File: src/rtl/adc_frame_scheduler.sv
// adc_frame_scheduler: periodic serial-ADC conversion sequencer that streams
// each sample to a UART byte interface as a {0xA,hi-nibble},{low byte} frame.
module adc_frame_scheduler #(
    parameter int SAMPLE_DIV = 10000,
    parameter int SCLK_DIV   = 4,
    parameter int SHIFT_BITS = 16,
    parameter int ADC_BITS   = 12
) (
    input  logic        CLK_i,
    input  logic        RSTn_i,
    input  logic        EN_i,
    output logic        CS_o,
    output logic        SCLK_o,
    input  logic        SDO_i,
    output logic [7:0]  TX_DATA_o,
    output logic        TX_VALID_o,
    input  logic        TX_READY_i,
    output logic [11:0] SAMPLE_o,
    output logic        SAMPLE_VALID_o,
    output logic        OVERRUN_o
);
    localparam int TW   = $clog2(SAMPLE_DIV);
    localparam int DW   = $clog2(SCLK_DIV + 1);
    localparam int SEGS = 2 * SHIFT_BITS + 1;
    localparam int SW   = $clog2(SEGS + 1);

    localparam logic [2:0] IDLE    = 3'd0;
    localparam logic [2:0] CONV    = 3'd1;
    localparam logic [2:0] DONE    = 3'd2;
    localparam logic [2:0] SEND_HI = 3'd3;
    localparam logic [2:0] SEND_LO = 3'd4;

    logic [TW-1:0]       timer_q, timer_d;
    logic [2:0]          state_q, state_d;
    logic [DW-1:0]       div_q, div_d;
    logic [SW-1:0]       seg_q, seg_d;
    logic [ADC_BITS-1:0] shift_q, shift_d;
    logic [11:0]         sample_q, sample_d;
    logic                ovr_q, ovr_d;
    logic                trig, div_end, conv_end, xfer;

    // A conversion is a chain of SCLK_DIV-long segments: even segments hold
    // SCLK high (segment 0 is setup), odd segments hold it low.  Only the
    // last ADC_BITS shifted bits survive in the shift register.
    always_comb begin
        trig     = EN_i && (timer_q == TW'(SAMPLE_DIV - 1));
        timer_d  = (!EN_i || trig) ? '0 : timer_q + 1'b1;
        ovr_d    = !EN_i ? 1'b0 : (trig && state_q != IDLE) ? 1'b1 : ovr_q;
        div_end  = div_q == DW'(SCLK_DIV - 1);
        conv_end = state_q == CONV && div_end && seg_q == SW'(SEGS - 1);
        xfer     = TX_VALID_o && TX_READY_i;
        div_d    = state_q != CONV ? '0 : div_end ? '0 : div_q + 1'b1;
        seg_d    = state_q != CONV ? '0 : div_end ? seg_q + 1'b1 : seg_q;
        shift_d  = (state_q == CONV && div_end && seg_q[0]) ? {shift_q[ADC_BITS-2:0], SDO_i} : shift_q;
        sample_d = conv_end ? 12'(shift_q) : sample_q;
        state_d  = state_q;
        case (state_q)
            IDLE:    state_d = trig ? CONV : IDLE;
            CONV:    state_d = conv_end ? DONE : CONV;
            DONE:    state_d = SEND_HI;
            SEND_HI: state_d = xfer ? SEND_LO : SEND_HI;
            SEND_LO: state_d = xfer ? IDLE : SEND_LO;
            default: state_d = IDLE;
        endcase
    end

    always_ff @(posedge CLK_i or negedge RSTn_i) begin
        if (!RSTn_i) begin
            timer_q  <= '0;
            state_q  <= IDLE;
            div_q    <= '0;
            seg_q    <= '0;
            shift_q  <= '0;
            sample_q <= '0;
            ovr_q    <= 1'b0;
        end else begin
            timer_q  <= timer_d;
            state_q  <= state_d;
            div_q    <= div_d;
            seg_q    <= seg_d;
            shift_q  <= shift_d;
            sample_q <= sample_d;
            ovr_q    <= ovr_d;
        end
    end

    assign CS_o           = state_q != CONV;
    assign SCLK_o         = state_q != CONV || !seg_q[0];
    assign SAMPLE_VALID_o = state_q == DONE;
    assign TX_VALID_o     = state_q == SEND_HI || state_q == SEND_LO;
    assign TX_DATA_o      = state_q == SEND_HI ? {4'hA, sample_q[11:8]} :
                            state_q == SEND_LO ? sample_q[7:0] : 8'h00;
    assign SAMPLE_o       = sample_q;
    assign OVERRUN_o      = ovr_q;
endmodule
File: config.mk
export PLATFORM = ihp-sg13g2
export DESIGN_NAME = adc_frame_scheduler
export DESIGN_NICKNAME = d
export VERILOG_FILES = /design/src/rtl/adc_frame_scheduler.sv
export SDC_FILE = /design/constraint.sdc
export NUM_CORES = 1
export LEC_CHECK = 0
export BUFFER_PORTS_ARGS = -buffer_cell sg13g2_buf_1
export CAP_MARGIN = 15
export CORE_UTILIZATION = 60
export CTS_CLUSTER_DIAMETER = 100
export CTS_CLUSTER_SIZE = 8
export DETAILED_ROUTE_END_ITERATION = 7
export PLACE_DENSITY = 0.85
export SYNTH_ARGS = -nofsm -noshare
export SYNTH_HDL_FRONTEND = slang
export SYNTH_SLANG_ARGS = --single-unit
File: constraint.sdc
create_clock -name CLK_i -period 2.7 [get_ports CLK_i]
set_clock_uncertainty 0.05 [all_clocks]
set_input_delay 0.405 -clock CLK_i [delete_from_list [all_inputs] [get_ports CLK_i]]
set_output_delay 0.405 -clock CLK_i [all_outputs]
set_load 0.02 [all_outputs]
==> flow_metrics.env, run 1 <==
export IMPL_synth_area_sq_um=4213
export IMPL_yosysSeqAreaShare=0.5930
export IMPL_synth_top_area_share=0.5930
export IMPL_crit_arrival_ns=1.24
export IMPL_dp_hpwl_um=4841
export IMPL_drv_cap=0
export IMPL_synth_area_mux_share=0.1077
export IMPL_vias_per_cell=6.139
export IMPL_hold_class="register to register"
export IMPL_fmax_mhz=590.1
export IMPL_grt_max_degree=9
export IMPL_synth_distinct_cells=28
export IMPL_routed_wl_um=6378
export IMPL_layout_nets=253
export IMPL_finalHoldViolations=0
export IMPL_synth_area_leaders="dfrbpq_1 59%, mux2_1 11%, nor2_1 4.7%, xnor2_1 4.1%, xor2_1 2.1%"
export IMPL_setup_slack_ns=1.005
export IMPL_drc=0
export IMPL_die_x_um=118.8
export IMPL_cts_setup_buffers=0
export IMPL_clockBufferDepth=2
export IMPL_layout_min_cycle_time_ns=1.695
export IMPL_cts_tree="done"
export IMPL_clock_sinks=51
export IMPL_start_kind="register"
export IMPL_place_area_sq_um=4400
export IMPL_postSynthAreaPerCell_sq_um=20.75
export IMPL_grt_first_pass_wirelength_um=10480
export IMPL_tns_ns=0
export IMPL_synth_compound_area_frac=0.03700
export IMPL_slew_violations=0
export IMPL_p_leak_uw=0.1535
export IMPL_synth_comb_area_leader="simple AND/OR/NAND/NOR gates"
export IMPL_tightest_slew_ns=0.3906
export IMPL_slowest_stage="nor2_1"
export IMPL_critPathTopFamily="simple AND/OR/NAND/NOR gates"
export IMPL_cts_resized_gates=0
export IMPL_initial_core_util=0.6355
export IMPL_clkTransAtPathRegs_ns=0.05
export IMPL_ys_ff_latch=51
export IMPL_busiest_layer="Metal2"
export IMPL_rsz0062_at_grt="false"
export IMPL_synth_cells=203
export IMPL_post_route_period_util=0.6276
export IMPL_vdd_ir_drop_max_v=0.002233
export IMPL_setup_viol=0
export IMPL_synthSimpleGateAreaFrac=0.1572
export IMPL_netlist_top_cell_by_area="dfrbpq_1"
export IMPL_grt_use_metal2=0.1679
export IMPL_drive_above_1_share=0.03586
export IMPL_use_metal4=0
export IMPL_p_per_area_nw_per_um2=321.4
export IMPL_vias=1541
export IMPL_diodes=0
export IMPL_die_area_sq_um=14110
export IMPL_grt_pass1_vias=1679
export IMPL_postCtsHoldBufs=0
export IMPL_dp_cells=237
export IMPL_io_buffers=29
export IMPL_required_ns=2.25
export IMPL_max_stage_delay_ns=0.34
export IMPL_tapCellCount=0
export IMPL_core_area_sq_um=6630
export IMPL_max_slew_margin=0.8442
export IMPL_insertion_delay_ns=0.23
export IMPL_post_drt_wl_per_cell_um=25.41
export IMPL_die_height_um=118.8
export IMPL_final_area_sq_um=4558
export IMPL_path_buf_inv=2
export IMPL_crit_type="register to output port"
export IMPL_grt_ovfl_total=0
export IMPL_metal3_usage=0.1074
export IMPL_critPathCaptureType="output port"
export IMPL_root_buffer="buf_4"
export IMPL_ys_warn_count=1
export IMPL_drt_pass1_iterations=2
export IMPL_fin_cells=251
export IMPL_crit_fanout=8
export IMPL_io_pin_count=30
export IMPL_outcome="finished, final reports clean"
export IMPL_rows=21
export IMPL_synth_xor_area_frac=0.06202
export IMPL_h_tree_depth=3
export IMPL_drt_iter0_drc=45
export IMPL_area_growth_pct=8.183
export IMPL_grt_total_usage=0.06704
export IMPL_place_gp_congestion=0.4989
export IMPL_syn_nets=208
export IMPL_worstPathCellList="nand2b_1 -> nor2_1 -> a22oi_1 -> inv_1 -> buf_1"
export IMPL_fanout_violations=0
export IMPL_antenna_found_initial=0
export IMPL_pre_cts_ws_ns=1.203
export IMPL_numCtsBuffers=9
export IMPL_ant_nets=0
## cell usage after synthesis
cell,count
dfrbpq_1,51
nor2_1,27
mux2_1,25
inv_1,13
xnor2_1,12
nand3_1,7
nand2_1,6
nand4_1,6
nor4_1,6
xor2_1,6
and2_1,5
o21ai_1,5
a22oi_1,4
or2_1,4
a21oi_1,3
buf_1,3
buf_4,3
nor3_1,3
a21o_1,2
and3_1,2
nor2b_1,2
or3_1,2
a221oi_1,1
and4_1,1
buf_16,1
nand2b_1,1
nand3b_1,1
or4_1,1
## cells in the final DEF (no fill, tap or decap), drive strengths merged
cell and instances:
o21ai 5, nand2b 1, mux2 25, or3 2, a221oi 1, nor2 27
a21oi 3, xnor2 12, nand3 7, nand3b 1, or2 4, nor4 6
or4 1, and3 2, dfrbpq 51, inv 18, a21o 2, nand2 6
and2 5, xor2 6, a22oi 4, nand4 6, and4 1, nor2b 2
buf 50, nor3 3
## layout make-up
class                      count  area (sq um)
clock inverter                 5         27.22
timing repair buffer          41         297.6
inverter                      13         70.76
multi-input combinational    132          1533
sequential                    51          2498
fill                         295          2072
clock buffer                   9         130.6
## metrics by stage
| step | util | total power [uW] | hold slack [ns] |
|---|---|---|---|
| after floorplan | - | 1157 | 0.2064 |
| after global placement | 0.6637 | 1189 | 0.2220 |
| after detailed placement | 0.6637 | 1192 | 0.2227 |
| after CTS | 0.6875 | 1471 | 0.2379 |
| after global routing | 0.6875 | 1516 | 0.2505 |
| final | 0.6875 | 1465 | 0.2354 |
## power by group
group          internal [uW]  switching (uW)
Combinational           35.9            58.3
Sequential              1060            21.7
Clock                    128             159
Total                   1230             239
## logic make-up (layout without fill, tap and decap cells)
kind of cell	Yosys count	count (layout)
simple gates	74	74
flops	51	51
mux	25	25
buf+inv	20	68
xor+xnor	18	18
compound gates	15	15
## worst reg2reg max path, delay by kind of cell, from the launching register on
family / cells / stage delay, ns
flops: 1 / 0.22
buf+inv: 1 / 0.20
simple gates: 3 / 0.71
mux: 1 / 0.17
## path summary, 6_finish.rpt
path | slack (ns) | depth (start not counted) | startpoint | end
max in group asynchronous | 1.45 | 4 | RSTn_i | div_q[0]
min in group asynchronous | 0.41 | 1 | RSTn_i | shift_q[10]
max reg2reg | 1.23 | 5 | div_q[0] | SAMPLE_o[10]
max | 1.01 | 5 | state_q[2] | TX_DATA_o[1]
min reg2reg | 0.24 | 1 | div_q[2] | div_q[2]
min | 0.24 | 1 | div_q[2] | div_q[2]
## state kept, by name, summed over array words and instances, names as in the netlist
name	flops
div_q	3
OVERRUN_o	1
state_q	3
seg_q	6
SAMPLE_o	12
timer_q	14
shift_q	12
## per-layer routing
layer | wire length, um | share of wire | up-vias
Metal5 | 0 | 0 | -
Metal3 | 2710 | 0.42 | 2
Metal2 | 3657 | 0.57 | 711
Metal4 | 11 | 0.0017 | 0
Metal1 | - | - | 828
No activity file was read; power rests on OpenSTA's default activity.
==> run 2: changes to the inputs <==
Settings changed: ABC_AREA from default to 1, CORE_UTILIZATION 60 to 57, PLACE_DENSITY 0.85 to 0.81.
Clock period 2.7 ns to 1.7 ns, I/O delays scaled along.
==> run 2 against run 1 <==
Register-to-register slack got worse by 0.96 ns. Combinational power increased by 56%. Via count increased by 19%. Global-route usage decreased by 0.25 points. Final cell count increased by 25%. Clock power increased by 60%. Sequential power increased by 57%.
==> flow_metrics.env, run 2 <==
export IMPL_outcome="finished, final reports clean"
export IMPL_cts_setup_buffers=0
export IMPL_synthMostInstantiatedCell="dfrbpq_1"
export IMPL_tapCellCount=0
export IMPL_finalHoldViolations=0
export IMPL_path_buf_inv=3
export IMPL_grt_max_degree=9
export IMPL_required_ns=1.39
export IMPL_synth_cells=259
export IMPL_tightest_slew_ns=0.2791
export IMPL_postCtsHoldBufs=0
export IMPL_synth_area_sq_um=4184
export IMPL_worstPathCellList="inv_1 -> nand3_1 -> inv_1 -> nand2_1 -> o21ai_1 -> buf_1"
export IMPL_final_area_sq_um=4616
export IMPL_grt_total_usage=0.06450
export IMPL_h_tree_depth=3
export IMPL_pwr_share_seq=0.737
export IMPL_switching_power_uw=377.9
export IMPL_area_growth_pct=10.32
export IMPL_ys_ff_latch=51
export IMPL_drt_pass1_iterations=4
export IMPL_rsz0062_at_grt="false"
export IMPL_yosysSeqAreaShare=0.5971
export IMPL_max_stage_delay_ns=0.23
export IMPL_grt_pass1_vias=1820
export IMPL_grt_first_pass_wirelength_um=10660
export IMPL_diodes=0
export IMPL_p_leak_uw=0.1740
export IMPL_largest_register_ffs=14
export IMPL_p_total_uw=2301
export IMPL_critPathTopFamily="buffers and inverters"
export IMPL_whs_ns=0.1721
export IMPL_routed_wl_um=6305
export IMPL_netlist_top_cell_by_area="dfrbpq_1"
export IMPL_dp_cells=300
export IMPL_grt_ovfl_total=0
export IMPL_p_sw_frac=0.1643
export IMPL_crit_arrival_ns=1.19
export IMPL_postSynthAreaPerCell_sq_um=16.15
export IMPL_rows=22
export IMPL_crit_fanout=6
export IMPL_final_cell_mix="51 x dfrbpq_1, 49 x inv_1, 46 x buf_1, 42 x nand2_1, 35 x o21ai_1"
export IMPL_hold_class="primary input to register"
export IMPL_synthTopCellsByCount="51 x dfrbpq_1, 44 x inv_1, 42 x nand2_1, 35 x o21ai_1, 28 x nor2_1"
export IMPL_drive_above_1_share=0.07643
export IMPL_fin_cells=314
export IMPL_ys_warn_count=1
export IMPL_numCtsBuffers=9
export IMPL_synth_flop_cell="dfrbpq_1"
export IMPL_setup_viol=0
export IMPL_drc=0
export IMPL_start_kind="register"
export IMPL_root_buffer="buf_4"
export IMPL_post_drt_wl_per_cell_um=20.08
export IMPL_vias=1829
export IMPL_layout_min_cycle_time_ns=1.500
export IMPL_vdd_ir_drop_max_v=0.005395
export IMPL_insertion_delay_ns=0.22
export IMPL_critPathCaptureType="output port"
export IMPL_synth_area_leaders="dfrbpq_1 60%, o21ai_1 7.6%, nand2_1 7.3%, inv_1 5.7%, nor2_1 4.9%"
export IMPL_slew_violations=0
export IMPL_die_x_um=120.7
export IMPL_antenna_found_initial=0
export IMPL_top_register="timer_q"
export IMPL_intPower_uw=1922
export IMPL_clock_sinks=51
export IMPL_cpMostUsedCell="inv_1"
export IMPL_core_area_sq_um=7065
export IMPL_place_gp_congestion=0.4868
export IMPL_layout_nets=316
export IMPL_place_area_sq_um=4458
export IMPL_cts_tree="done"
export IMPL_dp_hpwl_um=4961
export IMPL_fanout_violations=0
export IMPL_clockPowerShare=0.199
export IMPL_crit_type="register to output port"
export IMPL_cts_resized_gates=0
export IMPL_drv_cap=0
export IMPL_vias_per_cell=5.825
export IMPL_max_slew_margin=0.8887
export IMPL_initial_core_util=0.5922
export IMPL_synth_top_area_share=0.5971
export IMPL_io_pin_count=30
export IMPL_clockBufferDepth=2
export IMPL_die_area_sq_um=14560
export IMPL_fmax_mhz=666.7
export IMPL_drt_iter0_drc=79
export IMPL_clkTransAtPathRegs_ns=0.05
export IMPL_p_per_area_nw_per_um2=498.4
export IMPL_final_common_cell="dfrbpq_1"
export IMPL_ant_nets=0
export IMPL_tns_ns=0
export IMPL_p_comb_frac=0.064
export IMPL_synth_distinct_cells=25
export IMPL_io_buffers=29
export IMPL_slowest_stage="nand3_1"
export IMPL_post_route_period_util=0.8823
export IMPL_syn_nets=264
export IMPL_die_height_um=120.7
[run 2: final cells by class]
class	instances	area, sq um
Sequential cell	51	2498
Fill cell	347	2449
Multi-Input combinational cell	155	1352
Timing Repair Buffer	47	342.9
Inverter	47	264.9
Clock buffer	9	130.6
Clock inverter	5	27.22
[run 2: per-stage QoR]
stage	setup slack (ns)	util
after global placement	0.3097	0.6310
final	0.2001	0.6533
after global routing	0.008169	0.6533
after detailed placement	0.2963	0.6310
after CTS	0.1624	0.6533
after floorplan	0.5639	-
[run 2: logic make-up after synthesis]
logic type / Yosys count / synth area share
AOI/OAI and AO/OA: 41 / 0.08932
buffers and inverters: 53 / 0.07979
DFF: 51 / 0.5971
and+or+nand+nor: 114 / 0.2337
[run 2: final timing paths]
path,start,to,slack (ns),cells past startpoint
setup / recovery,state_q[1],TX_DATA_o[0],0.20,6
hold / removal,SDO_i,shift_q[0],0.17,3
setup reg to reg,state_q[0],SAMPLE_o[4],0.27,8
hold reg to reg,div_q[0],div_q[0],0.23,1
max in group asynchronous,RSTn_i,SAMPLE_o[0],0.88,3
min in group asynchronous,RSTn_i,shift_q[9],0.29,1
[run 2: worst reg2reg max path, stage delays in order (launching register included)]
cell,delay (ns)
dfrbpq_1,0.22
inv_2,0.05
nor3_2,0.23
inv_4,0.09
nor2b_2,0.11
nand4_1,0.11
buf_1,0.16
buf_1,0.17
o21ai_1,0.10
[run 2: power groups by stage]
stage / clock network (uW) / logic (uW) / registers, uW
2_1_floorplan: 0 / 96.4 / 1720
3_3_place_gp: 0 / 143 / 1720
3_5_place_dp: 0 / 148 / 1720
4_1_cts: 472 / 149 / 1700
5_1_grt: 510 / 167 / 1700
6_report: 458 / 147 / 1700
[run 2: routing by layer]
layer | vias to the layer above | routed length [um] | track usage
Metal5 | - | 0 | 0
Metal3 | 28 | 2644 | 0.09795
Metal2 | 829 | 3454 | 0.1684
Metal4 | 0 | 206 | 0
Metal1 | 972 | - | -
==> run 3: changes to the inputs <==
Settings changed: PLACE_DENSITY 0.81 to 0.8.
==> run 3 against run 2 <==
Combinational power barely moved. Clock power is essentially flat. Design area decreased by 0.16%. Largest cell class unchanged.
==> flow_metrics.env, run 3 (same netlist as run 2, synthesis figures left out) <==
export IMPL_outcome="finished, final reports clean"
export IMPL_place_gp_congestion=0.4746
export IMPL_fanout_violations=0
export IMPL_setup_viol=0
export IMPL_top_register="timer_q"
export IMPL_ant_nets=0
export IMPL_core_area_sq_um=7065
export IMPL_numCtsBuffers=9
export IMPL_root_buffer="buf_4"
export IMPL_vias_per_cell=5.639
export IMPL_max_slew_margin=0.8962
export IMPL_vdd_ir_drop_max_v=0.004555
export IMPL_crit_fanout=7
export IMPL_rows=22
export IMPL_p_per_area_nw_per_um2=498.8
export IMPL_postCtsHoldBufs=0
export IMPL_grt_first_pass_wirelength_um=10420
export IMPL_initial_core_util=0.5922
export IMPL_diodes=0
export IMPL_drc=0
export IMPL_post_drt_wl_per_cell_um=19.78
export IMPL_fmax_mhz=667.8
export IMPL_slew_violations=0
export IMPL_tns_ns=0
export IMPL_metal3_usage=0.09519
export IMPL_post_route_period_util=0.8808
export IMPL_grt_ovfl_total=0
export IMPL_grt_total_usage=0.06365
export IMPL_use_metal4=0
export IMPL_dp_cells=299
export IMPL_clkTransAtPathRegs_ns=0.05
export IMPL_grt_pass1_vias=1797
export IMPL_layout_nets=315
export IMPL_crit_type="register to register"
export IMPL_p_leak_uw=0.1703
export IMPL_routed_wl_um=6190
export IMPL_clockBufferDepth=2
export IMPL_die_area_sq_um=14560
export IMPL_area_growth_pct=10.15
export IMPL_vias=1765
export IMPL_drive_above_1_share=0.07668
export IMPL_dp_hpwl_um=4920
export IMPL_io_buffers=29
export IMPL_busiest_layer="Metal2"
export IMPL_finalHoldViolations=0
export IMPL_cts_setup_buffers=0
export IMPL_layout_min_cycle_time_ns=1.497
export IMPL_required_ns=1.75
export IMPL_grt_max_degree=9
export IMPL_antenna_found_initial=0
export IMPL_largest_register_ffs=14
export IMPL_crit_arrival_ns=1.55
export IMPL_tightest_slew_ns=0.2603
export IMPL_clock_sinks=51
export IMPL_tapCellCount=0
export IMPL_die_x_um=120.7
export IMPL_cts_resized_gates=0
export IMPL_final_common_cell="dfrbpq_1"
export IMPL_fin_cells=313
export IMPL_hold_class="primary input to register"
export IMPL_drt_iter0_drc=66
export IMPL_cts_tree="done"
export IMPL_rsz0062_at_grt="false"
export IMPL_critPathCaptureType="register"
export IMPL_io_pin_count=30
export IMPL_h_tree_depth=3
export IMPL_insertion_delay_ns=0.23
export IMPL_drt_pass1_iterations=4
export IMPL_grt_use_metal2=0.1681
export IMPL_final_cell_mix="51 x dfrbpq_1, 49 x inv_1, 45 x buf_1, 42 x nand2_1, 35 x o21ai_1"
export IMPL_drv_cap=0
export IMPL_die_height_um=120.7
export IMPL_start_kind="register"
[run 3: changes by cell type in the layout (fill, tap and decap cells not counted)]
cell,change
buf_1,-1
[run 3: final timing paths]
check / from / endpoint / slack, ns / cells after the start
worst min register to register: div_q[0] / div_q[0] / 0.23 / 1
worst min-delay path: SDO_i / shift_q[0] / 0.15 / 3
min in group asynchronous: RSTn_i / shift_q[7] / 0.28 / 1
worst max-delay path: state_q[0] / SAMPLE_o[9] / 0.20 / 8
max in group asynchronous: RSTn_i / div_q[1] / 0.86 / 3
worst max register to register: state_q[0] / SAMPLE_o[9] / 0.20 / 8
[run 3: stage by stage]
| stage | hold WS [ns] | utilization | total power [uW] | worst slack (ns) | instance area [sq um] |
|---|---|---|---|---|---|
| 2_1_floorplan | 0.1954 | - | 1812 | 0.5639 | 4184 |
| 3_3_place_gp | 0.2064 | 0.6299 | 1856 | 0.3479 | 4451 |
| 3_5_place_dp | 0.2113 | 0.6299 | 1864 | 0.2437 | 4451 |
| 4_1_cts | 0.1386 | 0.6523 | 2313 | 0.2131 | 4609 |
| 5_1_grt | 0.1456 | 0.6523 | 2376 | 0.01104 | 4609 |
| 6_report | 0.1458 | 0.6523 | 2299 | 0.2026 | 4609 |
[run 3: final cells by class]
| type | instances | area, sq um |
|---|---|---|
| Clock buffer | 9 | 130.6 |
| Clock inverter | 5 | 27.22 |
| Fill cell | 365 | 2457 |
| Inverter | 47 | 264.9 |
| Multi-Input combinational cell | 155 | 1352 |
| Sequential cell | 51 | 2498 |
| Timing Repair Buffer | 46 | 335.7 |
[run 3: where the power goes]
group / internal (uW) / total, uW / switching [uW]
clock: 204 / 459 / 255
sequential: 1670 / 1700 / 21.2
combinational: 43.0 / 144 / 101
[run 3: per-layer routing]
layer	wire length, um	vias up	share of wire
Metal5	0	-	0
Metal4	74	0	0.012
Metal3	2591	13	0.42
Metal2	3524	779	0.57
Metal1	-	973	-
[run 3: critical path: stages (launching register included)]
cell and delay, ns:
dfrbpq_1 0.22, inv_2 0.06, nor3_2 0.22, inv_4 0.08, nor2b_2 0.11, nand4_1 0.19, buf_1 0.17, buf_1 0.16
o21ai_1 0.11
